Note: the PDK is modified. The flow below ran on ASAP7 with modified .lib files, in which the cells' delays, pin capacitances and power were randomly rescaled. The results are therefore not those of the original ASAP7. The other PDK files (.lef, .gds, wire RC) are unchanged.

## src/rtl/matrix_frame_sequencer.sv

```systemverilog
// Frame sequencer for an N x N cell buffer: fills one frame row-major from the
// input stream, then drains it row-major or column-major on the output stream.
module matrix_frame_sequencer #(
  parameter int unsigned DW = 4,
  parameter int unsigned N  = 4
) (
  input  logic          clk,
  input  logic          rst,
  input  logic          abort,
  input  logic          in_valid,
  output logic          in_ready,
  input  logic [DW-1:0] in_data,
  input  logic          transpose,
  output logic          out_valid,
  input  logic          out_ready,
  output logic [DW-1:0] out_data,
  output logic          out_last,
  output logic          busy,
  output logic          frame_done
);

  localparam int unsigned L  = $clog2(N);
  localparam int unsigned CW = 2 * L;
  localparam logic [CW-1:0] LAST = CW'(N * N - 1);

  typedef enum logic [1:0] {
    IDLE,
    FILL,
    DRAIN
  } state_e;

  state_e        state_q;
  logic [CW-1:0] cnt_q;
  logic          xpose_q;
  logic          done_q;
  logic [DW-1:0] mem_q [N*N];

  logic          wr_en;
  logic [CW-1:0] wr_addr;
  logic [CW-1:0] rd_addr;

  always_comb begin
    wr_en   = in_valid && (state_q != DRAIN) && !abort;
    wr_addr = (state_q == IDLE) ? '0 : cnt_q;
    // Swapping the row and column halves of the index gives column-major order.
    rd_addr = xpose_q ? {cnt_q[L-1:0], cnt_q[CW-1:L]} : cnt_q;
  end

  always_ff @(posedge clk or posedge rst) begin
    if (rst) begin
      state_q <= IDLE;
      cnt_q   <= '0;
      xpose_q <= 1'b0;
      done_q  <= 1'b0;
    end else begin
      done_q <= 1'b0;
      if (abort) begin
        state_q <= IDLE;
        cnt_q   <= '0;
      end else begin
        unique case (state_q)
          IDLE: begin
            if (in_valid) begin
              xpose_q <= transpose;
              cnt_q   <= CW'(1);
              state_q <= FILL;
            end
          end
          FILL: begin
            if (in_valid) begin
              cnt_q <= cnt_q + CW'(1);
              if (cnt_q == LAST) state_q <= DRAIN;
            end
          end
          DRAIN: begin
            if (out_ready) begin
              cnt_q <= cnt_q + CW'(1);
              if (cnt_q == LAST) begin
                state_q <= IDLE;
                done_q  <= 1'b1;
              end
            end
          end
          default: begin
            state_q <= IDLE;
            cnt_q   <= '0;
          end
        endcase
      end
    end
  end

  always_ff @(posedge clk) begin
    if (wr_en) mem_q[wr_addr] <= in_data;
  end

  always_comb begin
    in_ready   = (state_q != DRAIN);
    out_valid  = (state_q == DRAIN);
    out_last   = (state_q == DRAIN) && (cnt_q == LAST);
    busy       = (state_q != IDLE);
    frame_done = done_q;
    out_data   = mem_q[rd_addr];
  end

endmodule

```

## config.mk

```make
export PLATFORM = asap7
export DESIGN_NAME = matrix_frame_sequencer
export DESIGN_NICKNAME = d
export VERILOG_FILES = /design/src/rtl/matrix_frame_sequencer.sv
export SDC_FILE = /design/constraint.sdc
export NUM_CORES = 1
export LEC_CHECK = 0
export BUFFER_PORTS_ARGS = -buffer_cell BUFx2_ASAP7_75t_R
export CORE_ASPECT_RATIO = 1.2
export CORE_MARGIN = 3
export CORE_UTILIZATION = 45
export CORNER = TC
export CTS_CLUSTER_SIZE = 25
export DETAILED_ROUTE_END_ITERATION = 16
export PLACE_DENSITY = 0.69
export SYNTH_ARGS = -nofsm -noshare
export SYNTH_HDL_FRONTEND = slang
export SYNTH_SLANG_ARGS = --single-unit
export TC_NLDM_LIB_FILES = /design/modified/asap7sc7p5t_AO_RVT_TT_nldm_211120.lib /design/modified/asap7sc7p5t_INVBUF_RVT_TT_nldm_220122.lib /design/modified/asap7sc7p5t_OA_RVT_TT_nldm_211120.lib /design/modified/asap7sc7p5t_SIMPLE_RVT_TT_nldm_211120.lib /design/modified/asap7sc7p5t_SEQ_RVT_TT_nldm_220123.lib
```

## constraint.sdc

```tcl
# times in ps, capacitances in fF
create_clock -name clk -period 370 [get_ports clk]
set_clock_uncertainty 5 [all_clocks]
set_input_delay 74 -clock clk [delete_from_list [all_inputs] [get_ports clk]]
set_output_delay 74 -clock clk [all_outputs]
set_load 1 [all_outputs]
```

## asap7_excerpts/config.mk

```make
# From asap7/config.mk (excerpt)
# The design's config.mk overrides what is set with ?=.
export DONT_USE_CELLS          = *x1p*_ASAP7* *xp*_ASAP7*
export DONT_USE_CELLS          += SDF* ICG*
export IO_PLACER_H             ?= M4
export IO_PLACER_V             ?= M5
export PLACE_DENSITY ?= 0.60
export MIN_ROUTING_LAYER       ?= M2
export MIN_CLK_ROUTING_LAYER   ?= M4
export MAX_ROUTING_LAYER       ?= M7
```

## asap7_excerpts/tech.lef

```lef
# From asap7/lef/asap7_tech_1x_201209.lef (excerpt)
LAYER M1
  TYPE ROUTING ;
  DIRECTION VERTICAL ;
  PITCH 0.036 ;
  WIDTH 0.018 ;
END M1
LAYER M2
  TYPE ROUTING ;
  DIRECTION HORIZONTAL ;
  WIDTH 0.018 ;
  PITCH 0.045 0.036 ;
END M2
LAYER M3
  TYPE ROUTING ;
  DIRECTION VERTICAL ;
  PITCH 0.036 ;
  WIDTH 0.018 ;
END M3
LAYER M4
  TYPE ROUTING ;
  DIRECTION HORIZONTAL ;
  PITCH 0.048 ;
  WIDTH 0.024 ;
END M4
LAYER M5
  TYPE ROUTING ;
  DIRECTION VERTICAL ;
  PITCH 0.048 ;
  WIDTH 0.024 ;
END M5
LAYER M6
  TYPE ROUTING ;
  DIRECTION HORIZONTAL ;
  PITCH 0.064 ;
  WIDTH 0.032 ;
END M6
LAYER M7
  TYPE ROUTING ;
  DIRECTION VERTICAL ;
  PITCH 0.064 ;
  WIDTH 0.032 ;
  TYPE ROUTING ;
  DIRECTION VERTICAL ;
END M7
# From asap7/lef/asap7sc7p5t_28_R_1x_220121a.lef (excerpt)
SITE asap7sc7p5t
  CLASS CORE ;
  SIZE 0.054 BY 0.270 ;
END asap7sc7p5t
```

## asap7_excerpts/setRC.tcl

```tcl
# From asap7/setRC.tcl (excerpt)
# kohm/um and fF/um, for estimates until the routed wires are extracted.
set_layer_rc -layer M2 -resistance 4.62311E-02 -capacitance 1.84542E-01
set_layer_rc -layer M3 -resistance 3.63251E-02 -capacitance 1.53955E-01
set_layer_rc -layer M4 -resistance 2.03083E-02 -capacitance 1.89434E-01
set_layer_rc -layer M5 -resistance 1.93005E-02 -capacitance 1.71593E-01
set_layer_rc -layer M6 -resistance 1.18619E-02 -capacitance 1.76146E-01
set_layer_rc -layer M7 -resistance 1.25311E-02 -capacitance 1.47030E-01
set_wire_rc -signal -resistance 3.23151E-02 -capacitance 1.73323E-01
set_wire_rc -clock -resistance 5.13971E-02 -capacitance 1.44549E-01
```

## asap7_excerpts/modified/cells.lib

```liberty
/* Modified .lib (not the original ASAP7 values) */
/* An excerpt, not the whole library; the values are the modified ones that the flow read. Cells:
   for some kinds of gate, the type with the most instances after synthesis. Some cells of the worst
   setup path after synthesis are included. Delay tables are given for some arcs of that path, cut
   to the rows and columns near its slews and loads. Where several tables fit an arc's edges, the
   slowest sets its delay; tables that set no delay on this path are left out. The other tables are
   samples, cut to their first index points. All files have the units and conditions of the first.
   Everything else is left out. */
/* /design/modified/asap7sc7p5t_AO_RVT_TT_nldm_211120.lib (modified) */
library (asap7sc7p5t_AO_RVT_TT_nldm_211120) {
  delay_model : table_lookup;
  capacitive_load_unit (1,ff);
  leakage_power_unit : "1pW";
  time_unit : "1ps";
  voltage_unit : "1V";
  input_threshold_pct_fall : 50;
  input_threshold_pct_rise : 50;
  nom_voltage : 0.7;
  output_threshold_pct_fall : 50;
  output_threshold_pct_rise : 50;
  slew_lower_threshold_pct_fall : 10;
  slew_lower_threshold_pct_rise : 10;
  slew_upper_threshold_pct_fall : 90;
  slew_upper_threshold_pct_rise : 90;
  lu_table_template (delay_template_7x7_x1) {
    variable_1 : input_net_transition;
    variable_2 : total_output_net_capacitance;
  }
  cell (AOI211x1_ASAP7_75t_R) {
    area : 0.17496;
    leakage_power () {
      value : 106.045;
    }
    pin (Y) {
      direction : output;
      function : "(!A1 * !B * !C) + (!A2 * !B * !C)";
      timing () {
        related_pin : "C";
        timing_sense : negative_unate;
        timing_type : combinational;
        when : "(!A1 * A2 * !B)";
        cell_fall (delay_template_7x7_x1) {
          index_1 ("5, 10");
          index_2 ("0.72, 1.44");
          values ( \
            "4.64414, 6.13623", \
            "5.67783, 7.16805" \
          );
        }
      }
    }
    pin (A1) {
      direction : input;
      capacitance : 0.796711;
      rise_capacitance : 0.78896;
      fall_capacitance : 0.796711;
    }
    pin (A2) {
      direction : input;
      capacitance : 0.877906;
      rise_capacitance : 0.862596;
      fall_capacitance : 0.877906;
    }
    pin (B) {
      direction : input;
      capacitance : 0.854252;
      rise_capacitance : 0.840954;
      fall_capacitance : 0.854252;
    }
    pin (C) {
      direction : input;
      capacitance : 0.935264;
      rise_capacitance : 0.935264;
      fall_capacitance : 0.934605;
    }
  }
}
/* /design/modified/asap7sc7p5t_INVBUF_RVT_TT_nldm_220122.lib (modified) */
library (asap7sc7p5t_INVBUF_RVT_TT_nldm_211120) {
  lu_table_template (delay_template_7x7_x1) {
    variable_1 : input_net_transition;
    variable_2 : total_output_net_capacitance;
  }
  cell (BUFx2_ASAP7_75t_R) {
    area : 0.0729;
    leakage_power () {
      value : 180.082;
    }
    pin (Y) {
      direction : output;
      function : "A";
      timing () {
        related_pin : "A";
        timing_sense : positive_unate;
        timing_type : combinational;
        cell_rise (delay_template_7x7_x1) {
          index_1 ("10, 20");
          index_2 ("2.88, 5.76");
          values ( \
            "15.5563, 19.8666", \
            "17.8605, 22.0746" \
          );
        }
      }
    }
    pin (A) {
      direction : input;
      capacitance : 0.384681;
      rise_capacitance : 0.384681;
      fall_capacitance : 0.384646;
    }
  }
  cell (INVx1_ASAP7_75t_R) {
    area : 0.04374;
    leakage_power () {
      value : 34.2764;
    }
    pin (Y) {
      direction : output;
      function : "!A";
    }
    pin (A) {
      direction : input;
      capacitance : 0.458747;
      rise_capacitance : 0.458747;
      fall_capacitance : 0.458539;
    }
  }
  cell (INVx2_ASAP7_75t_R) {
    area : 0.05832;
    pin (Y) {
      direction : output;
      function : "!A";
      timing () {
        related_pin : "A";
        timing_sense : negative_unate;
        timing_type : combinational;
        cell_rise (delay_template_7x7_x1) {
          index_1 ("20, 40");
          index_2 ("1.44, 2.88, 5.76");
          values ( \
            "11.6242, 15.5602, 21.8195", \
            "15.6123, 21.0877, 29.2018" \
          );
        }
      }
    }
    pin (A) {
      direction : input;
      capacitance : 0.882679;
      rise_capacitance : 0.882679;
      fall_capacitance : 0.881791;
    }
  }
}
/* /design/modified/asap7sc7p5t_OA_RVT_TT_nldm_211120.lib (modified) */
library (asap7sc7p5t_OA_RVT_TT_nldm_211120) {
  lu_table_template (delay_template_7x7_x1) {
    variable_1 : input_net_transition;
    variable_2 : total_output_net_capacitance;
  }
  power_lut_template (power_template_7x7_x1) {
    variable_1 : input_transition_time;
    variable_2 : total_output_net_capacitance;
  }
  cell (OA211x2_ASAP7_75t_R) {
    area : 0.11664;
    pin (Y) {
      direction : output;
      function : "(A1 * B * C) + (A2 * B * C)";
      timing () {
        related_pin : "A2";
        timing_sense : positive_unate;
        timing_type : combinational;
        cell_rise (delay_template_7x7_x1) {
          index_1 ("10, 20");
          index_2 ("1.44, 2.88");
          values ( \
            "21.2854, 24.5543", \
            "23.6926, 26.986" \
          );
        }
      }
    }
    pin (A1) {
      direction : input;
      capacitance : 0.341664;
      rise_capacitance : 0.338186;
      fall_capacitance : 0.341664;
    }
    pin (A2) {
      direction : input;
      capacitance : 0.361836;
      rise_capacitance : 0.361656;
      fall_capacitance : 0.361836;
    }
    pin (B) {
      direction : input;
      capacitance : 0.275668;
      rise_capacitance : 0.275668;
      fall_capacitance : 0.271284;
    }
    pin (C) {
      direction : input;
      capacitance : 0.283118;
      rise_capacitance : 0.283118;
      fall_capacitance : 0.277099;
    }
  }
  cell (OA21x2_ASAP7_75t_R) {
    area : 0.10206;
    leakage_power () {
      value : 231.169;
    }
    pin (Y) {
      direction : output;
      function : "(A1 * B) + (A2 * B)";
      internal_power () {
        related_pin : "B";
        when : "(!A1 * A2)";
        rise_power (power_template_7x7_x1) {
          index_1 ("5, 10, 20");
          index_2 ("1.44, 2.88, 5.76");
          values ( \
            "0.111561, 0.116952, 0.122422", \
            "0.109182, 0.114411, 0.120021", \
            "0.106495, 0.108915, 0.115008" \
          );
        }
      }
    }
    pin (A1) {
      direction : input;
      capacitance : 0.388279;
      rise_capacitance : 0.383001;
      fall_capacitance : 0.388279;
    }
    pin (A2) {
      direction : input;
      capacitance : 0.409424;
      rise_capacitance : 0.408747;
      fall_capacitance : 0.409424;
    }
    pin (B) {
      direction : input;
      capacitance : 0.400858;
      rise_capacitance : 0.400858;
      fall_capacitance : 0.395578;
    }
  }
}
/* /design/modified/asap7sc7p5t_SIMPLE_RVT_TT_nldm_211120.lib (modified) */
library (asap7sc7p5t_SIMPLE_RVT_TT_nldm_211120) {
  lu_table_template (delay_template_7x7_x1) {
    variable_1 : input_net_transition;
    variable_2 : total_output_net_capacitance;
  }
  power_lut_template (power_template_7x7_x1) {
    variable_1 : input_transition_time;
    variable_2 : total_output_net_capacitance;
  }
  cell (AND2x4_ASAP7_75t_R) {
    area : 0.1458;
    leakage_power () {
      value : 203.71;
    }
    pin (Y) {
      direction : output;
      function : "(A * B)";
      timing () {
        related_pin : "B";
        timing_sense : positive_unate;
        timing_type : combinational;
        cell_fall (delay_template_7x7_x1) {
          index_1 ("5, 10, 20");
          index_2 ("2.88, 5.76, 11.52");
          values ( \
            "14.8361, 17.292, 21.5618", \
            "16.162, 18.645, 22.9077", \
            "19.1041, 21.5817, 25.7254" \
          );
        }
      }
    }
    pin (A) {
      direction : input;
      capacitance : 0.7978;
      rise_capacitance : 0.7978;
      fall_capacitance : 0.780109;
    }
    pin (B) {
      direction : input;
      capacitance : 0.769405;
      rise_capacitance : 0.768651;
      fall_capacitance : 0.769405;
    }
  }
  cell (NAND2x1_ASAP7_75t_R) {
    area : 0.08748;
    leakage_power () {
      value : 111.307;
    }
    pin (Y) {
      direction : output;
      function : "(!A) + (!B)";
      timing () {
        related_pin : "A";
        timing_sense : negative_unate;
        timing_type : combinational;
        cell_rise (delay_template_7x7_x1) {
          index_1 ("5, 10, 20");
          index_2 ("0.72, 1.44, 2.88");
          values ( \
            "8.61299, 11.0733, 15.8719", \
            "10.0368, 12.5778, 17.3604", \
            "13.0731, 15.5662, 20.4081" \
          );
        }
      }
      internal_power () {
        related_pin : "B";
        rise_power (power_template_7x7_x1) {
          index_1 ("5, 10, 20");
          index_2 ("0.72, 1.44, 2.88");
          values ( \
            "0.176444, 0.183463, 0.189148", \
            "0.169503, 0.175002, 0.181363", \
            "0.162636, 0.16682, 0.173158" \
          );
        }
      }
    }
    pin (A) {
      direction : input;
      capacitance : 0.752539;
      rise_capacitance : 0.752539;
      fall_capacitance : 0.725018;
    }
    pin (B) {
      direction : input;
      capacitance : 0.752652;
      rise_capacitance : 0.751521;
      fall_capacitance : 0.752652;
    }
  }
  cell (NOR2x1_ASAP7_75t_R) {
    area : 0.08748;
    leakage_power () {
      value : 73.0359;
    }
    pin (Y) {
      direction : output;
      function : "(!A * !B)";
      timing () {
        related_pin : "A";
        timing_sense : negative_unate;
        timing_type : combinational;
        cell_rise (delay_template_7x7_x1) {
          index_1 ("5, 10");
          index_2 ("0.72, 1.44, 2.88");
          values ( \
            "9.59102, 12.4904, 18.2021", \
            "11.1448, 14.0671, 19.8085" \
          );
        }
      }
    }
    pin (A) {
      direction : input;
      capacitance : 0.680925;
      rise_capacitance : 0.655345;
      fall_capacitance : 0.680925;
    }
    pin (B) {
      direction : input;
      capacitance : 0.691682;
      rise_capacitance : 0.691682;
      fall_capacitance : 0.690003;
    }
  }
  cell (OR4x1_ASAP7_75t_R) {
    area : 0.10206;
    leakage_power () {
      value : 113.698;
    }
    pin (Y) {
      direction : output;
      function : "(A) + (B) + (C) + (D)";
      timing () {
        related_pin : "A";
        timing_sense : positive_unate;
        timing_type : combinational;
        cell_rise (delay_template_7x7_x1) {
          index_1 ("5, 10");
          index_2 ("0.72, 1.44, 2.88");
          values ( \
            "9.17762, 11.2623, 15.2219", \
            "10.3302, 12.405, 16.3683" \
          );
        }
      }
    }
    pin (A) {
      direction : input;
      capacitance : 0.506749;
      rise_capacitance : 0.506749;
      fall_capacitance : 0.503623;
    }
    pin (B) {
      direction : input;
      capacitance : 0.469077;
      rise_capacitance : 0.459913;
      fall_capacitance : 0.469077;
    }
    pin (C) {
      direction : input;
      capacitance : 0.46561;
      rise_capacitance : 0.456475;
      fall_capacitance : 0.46561;
    }
    pin (D) {
      direction : input;
      capacitance : 0.482147;
      rise_capacitance : 0.471573;
      fall_capacitance : 0.482147;
    }
  }
  cell (TIEHIx1_ASAP7_75t_R) {
    area : 0.04374;
    leakage_power () {
      value : 0.982053;
    }
    pin (H) {
      direction : output;
      function : "1";
    }
  }
}
/* /design/modified/asap7sc7p5t_SEQ_RVT_TT_nldm_220123.lib (modified) */
library (asap7sc7p5t_SEQ_RVT_TT_nldm_220123) {
  lu_table_template (delay_template_7x7) {
    variable_1 : input_net_transition;
    variable_2 : total_output_net_capacitance;
  }
  power_lut_template (passive_power_template_7x1) {
    variable_1 : input_transition_time;
  }
  cell (DFFASRHQNx1_ASAP7_75t_R) {
    area : 0.37908;
    pin (QN) {
      direction : output;
      function : "IQN";
      timing () {
        related_pin : "CLK";
        timing_sense : non_unate;
        timing_type : rising_edge;
        cell_fall (delay_template_7x7) {
          index_1 ("5, 10");
          index_2 ("1.44, 2.88, 5.76");
          values ( \
            "45.3437, 52.4286, 62.9033", \
            "46.6892, 53.7774, 64.2521" \
          );
        }
      }
    }
    pin (CLK) {
      direction : input;
      capacitance : 0.337916;
      rise_capacitance : 0.337916;
      fall_capacitance : 0.3366;
    }
    pin (D) {
      direction : input;
      capacitance : 0.410026;
      rise_capacitance : 0.410026;
      fall_capacitance : 0.407891;
    }
    pin (RESETN) {
      direction : input;
      capacitance : 0.540047;
      rise_capacitance : 0.540047;
      fall_capacitance : 0.538247;
    }
    pin (SETN) {
      direction : input;
      capacitance : 0.787999;
      rise_capacitance : 0.786385;
      fall_capacitance : 0.787999;
    }
    ff (IQN,IQNN) {
      clear : "!SETN";
      clocked_on : "CLK";
      next_state : "!D";
      preset : "!RESETN";
    }
  }
  cell (DFFHQNx1_ASAP7_75t_R) {
    area : 0.2916;
    leakage_power () {
      value : 147.032;
    }
    pin (QN) {
      direction : output;
      function : "IQN";
    }
    pin (CLK) {
      direction : input;
      capacitance : 0.346557;
      rise_capacitance : 0.346361;
      fall_capacitance : 0.346557;
      internal_power () {
        when : "(!D * !QN)";
        fall_power (passive_power_template_7x1) {
          index_1 ("5, 10");
          values ( \
            "0.499238, 0.496252" \
          );
        }
      }
    }
    pin (D) {
      direction : input;
      capacitance : 0.40794;
      rise_capacitance : 0.40794;
      fall_capacitance : 0.405665;
    }
    ff (IQN,IQNN) {
      clocked_on : "CLK";
      next_state : "!D";
    }
  }
}
```

(results with the modified .lib)
# Use of the excerpt's cells after synthesis
[synth_cells_by_type]
columns = ["lib_cell", "count", "area_um2"]
rows = [
  ["NAND2x1", 74, 6.474],
  ["OA21x2", 69, 7.042],
  ["DFFHQNx1", 64, 18.662],
  ["BUFx2", 38, 2.770],
  ["OA211x2", 34, 3.966],
  ["AOI211x1", 32, 5.599],
  ["DFFASRHQNx1", 8, 3.033],
  ["OR4x1", 7, 0.714],
  ["AND2x4", 6, 0.875],
  ["INVx1", 6, 0.262],
  ["NOR2x1", 4, 0.350],
  ["INVx2", 4, 0.233],
  ["TIEHIx1", 1, 0.044],
  ["other types (20)", 125, 14.143],
  ["total", 472, 64.167],
]

# Slew, load and delay along the worst setup path after synthesis
# No wires, ideal clock.
[synth_launch]
path_type = "reg-to-output"
launch_clk_at_ps = 0.0
[synth_path_arcs]
columns = ["lib_cell", "pins", "edge_in_out", "input_transition_ps", "fanout", "output_load_fF", "arc_delay_ps"]
rows = [
  ["DFFASRHQNx1", "CLK->QN", "rise->fall", 0.0, 4, 2.15, 47.5],
  ["INVx2", "A->Y", "fall->rise", 25.6, 4, 1.91, 14.2],
  ["BUFx3", "A->Y", "rise->rise", 15.8, 10, 4.03, 16.2],
  ["BUFx2", "A->Y", "rise->rise", 11.3, 10, 3.62, 17.0],
  ["OA211x2", "A2->Y", "rise->rise", 13.9, 1, 0.94, 21.1],
  ["AOI211x1", "C->Y", "rise->fall", 9.6, 1, 0.38, 4.9],
  ["OA33x2", "A3->Y", "fall->fall", 12.6, 1, 0.77, 31.2],
  ["AND2x4", "B->Y", "fall->fall", 11.5, 1, 1.00, 15.0],
]
[synth_path_end]
arrival_ps = 166.9
required_time_ps = 291.0
setup_slack_ps = 124.1

(results with the modified .lib)
==> impl_metrics.csv <==
group,metric,value,unit
timing,setup_viol_count_final,0,
route,via_per_inst,7.39,
run,cap_violations,0,
setup_path,cp_max_fo,32,
synthesis,synth.most_common_cell,"NAND2x1",
route,drt_first_iter_violations,103,
global_route,grt_pass1_vias,3402,
cts,clock_path_buffers,2,
timing,hold_viol,0,
cts,cts.reportedPaths.clkPinSlew,14,ps
global_route,grt_max_degree,40,
synthesis,yosys.area.top_type,"DFFHQNx1",
synthesis,synth-main-ff-cell,"DFFHQNx1",
timing,relSlewSlack,70.3,%
route,avgRoutedWirePerCell,2.26,µm
setup_path,startpoint_type,"flop",
setup_path,cp.required,291,ps
synthesis,synth_seq_cells,72,
cts,ctsHoldBuffers,0,
placement,dp.final_hpwl,806,µm
placement,placed_cells,493,
synthesis,yosys-top-cells-area,"DFFHQNx1, OA21x2, NAND2x1, AOI211x1, BUFx6f",
power,power_density,8020,mW/mm²
timing,drv_slew,0,
timing,post-route-period-util,93.2,%
power,p_leak,52.8,nW
timing,min_period,345,ps
route,drt-total-wl,1150,µm
layout,final_nets,420,
layout,fin_util,43.5,%
global_route,grt_pass1_wl,1790,µm
route,drtPass1Iterations,4,
power,peakVddDrop,4.03,mV
timing,setup_tns,0,ps
timing,fmax,2900,MHz
synthesis,synthTopCellsByCount,"NAND2x1, OA21x2, DFFHQNx1, BUFx2",
route,num_vias,3764,
floorplanning,start_util,46.6,%
route,drcViolationCount,0,
setup_path,endpoint_kind,"output pin",
timing,worst_pin_slew,94.9,ps
placement,gp_congestion,0.558,
power,p_total,0.480,mW
route,ant_nets,0,
cts,numCtsBuffers,9,
floorplanning,die_w,16.9,µm
synthesis,synth_cell_types,33,
cts,cts-root-buf,"BUFx4",
layout,syn_to_final_growth,-6.64,%
timing,rsz0062_at_grt,"no",
global_route,grt_usage,4.34,%
cts,postCtsSetupBuffers,0,
setup_path,path_class,"reg -> out",
synthesis,syn_inst,472,
synthesis,synth_top_area_share,29.1,%
synthesis,ys_seq_area_share,33.8,%
synthesis,synth_area,64.2,µm²
layout,drive_gt1_share,42.4,%
floorplanning,dieHeight,19.1,µm
setup_path,arrival,266,ps
cts,cts.sinks,72,
layout,fin_cells,509,
outcome,outcome,"completed",
floorplanning,rows,47,
floorplanning,fp.dieArea,322,µm²
floorplanning,coreArea,138,µm²
synthesis,async_reset_ff_share,11.1,%
hold_path,hold_path.class,"in -> async",
global_route,gr-total-overflow,0,
cts,htreeDepth,3,
synthesis,ys_warn_count,1,
layout,fillers,652,
cts,tritoncts,"built",
cts,ctsResizeCount,0,
placement,io_buffers,18,
cts,clk_latency,41,ps
floorplanning,boundaryPins,19,
timing,holdWs,40.6,ps
synthesis,avgSynthCellArea,0.136,µm²
layout,diodes,0,
[final cells by class]
| cell class | count | area (µm²) | share of cell area [%] |
|---|---|---|---|
| clock buffer | 10 | 1.04 | 1.73 |
| clock inverter | 6 | 0.525 | 0.876 |
| inverter | 13 | 0.787 | 1.31 |
| multi-input combinational | 280 | 30.8 | 51.4 |
| sequential | 72 | 21.7 | 36.2 |
| tap | 94 | 2.74 | 4.58 |
| tie | 8 | 0.350 | 0.584 |
| timing repair buffer | 26 | 2.01 | 3.36 |
[where the power goes]
group	leakage, nW	switching, mW	internal, mW	total, mW
Sequential	9.72	0.0117	0.211	0.222
Clock	2.01	0.0698	0.0670	0.137
Combinational	41.1	0.0664	0.0548	0.121
[critical path, stage by stage (launching register included)]
cell         delay, ps
DFFASRHQNx1         57
BUFx3               30
NAND2x2             16
BUFx3               24
OA211x2             26
AOI211x1             5
OA33x2              34
AND2x4              16
BUFx2               13
[final timing paths]
kind	startpoint	endpoint	slack (ps)	cells after the start
min in group clk	out_ready	frame_done	42	2
hold reg to reg	mem_q[15][2]	mem_q[15][2]	43	2
setup reg to reg	state_q[0]	mem_q[9][3]	142	5
max in group asynchronous	rst	xpose_q	306	2
setup / recovery	xpose_q	out_data[0]	25	8
hold / removal	rst	cnt_q[0]	41	2
[flip-flops by register name, indices dropped and copies added, names as in the netlist]
name / cells
state_q: 2
xpose_q: 1
frame_done: 1
mem_q: 64
cnt_q: 4
[layer usage]
metal / GRT usage [%] / vias up / wire length (µm)
M5: 1.46 / 0 / 35
M4: 1.87 / 26 / 113
M3: 8.43 / 186 / 561
M1: - / 1467 / -
M2: 9.36 / 2085 / 442
M7: 0 / - / 0
M6: 0 / 0 / 0
[cell usage in the layout, fill, tap and decap left out, drive strengths merged, types with 8 or more instances in the layout]
master and n:
AND2 11, AO21 10, AOI211 32, BUF 36, DFFASRHQN 8, DFFHQN 64, INV 19, NAND2 75
OA21 69, OA211 34, OA33 8, TIEHI 8
[logic make-up after synthesis]
group | synth area share [%]
buf+inv | 18.2
flops | 33.8
simple gates | 17.2
other cells | 0.0682
compound gates | 30.8
[through the flow]
stage,setup slack (ps),cell area [µm²]
6_report,25.0,59.9
5_1_grt,16.4,59.9
4_1_cts,26.7,59.9
3_5_place_dp,72.4,58.3
3_3_place_gp,77.3,58.3
2_1_floorplan,124,64.5
No activity file was read; power rests on OpenSTA's default activity.
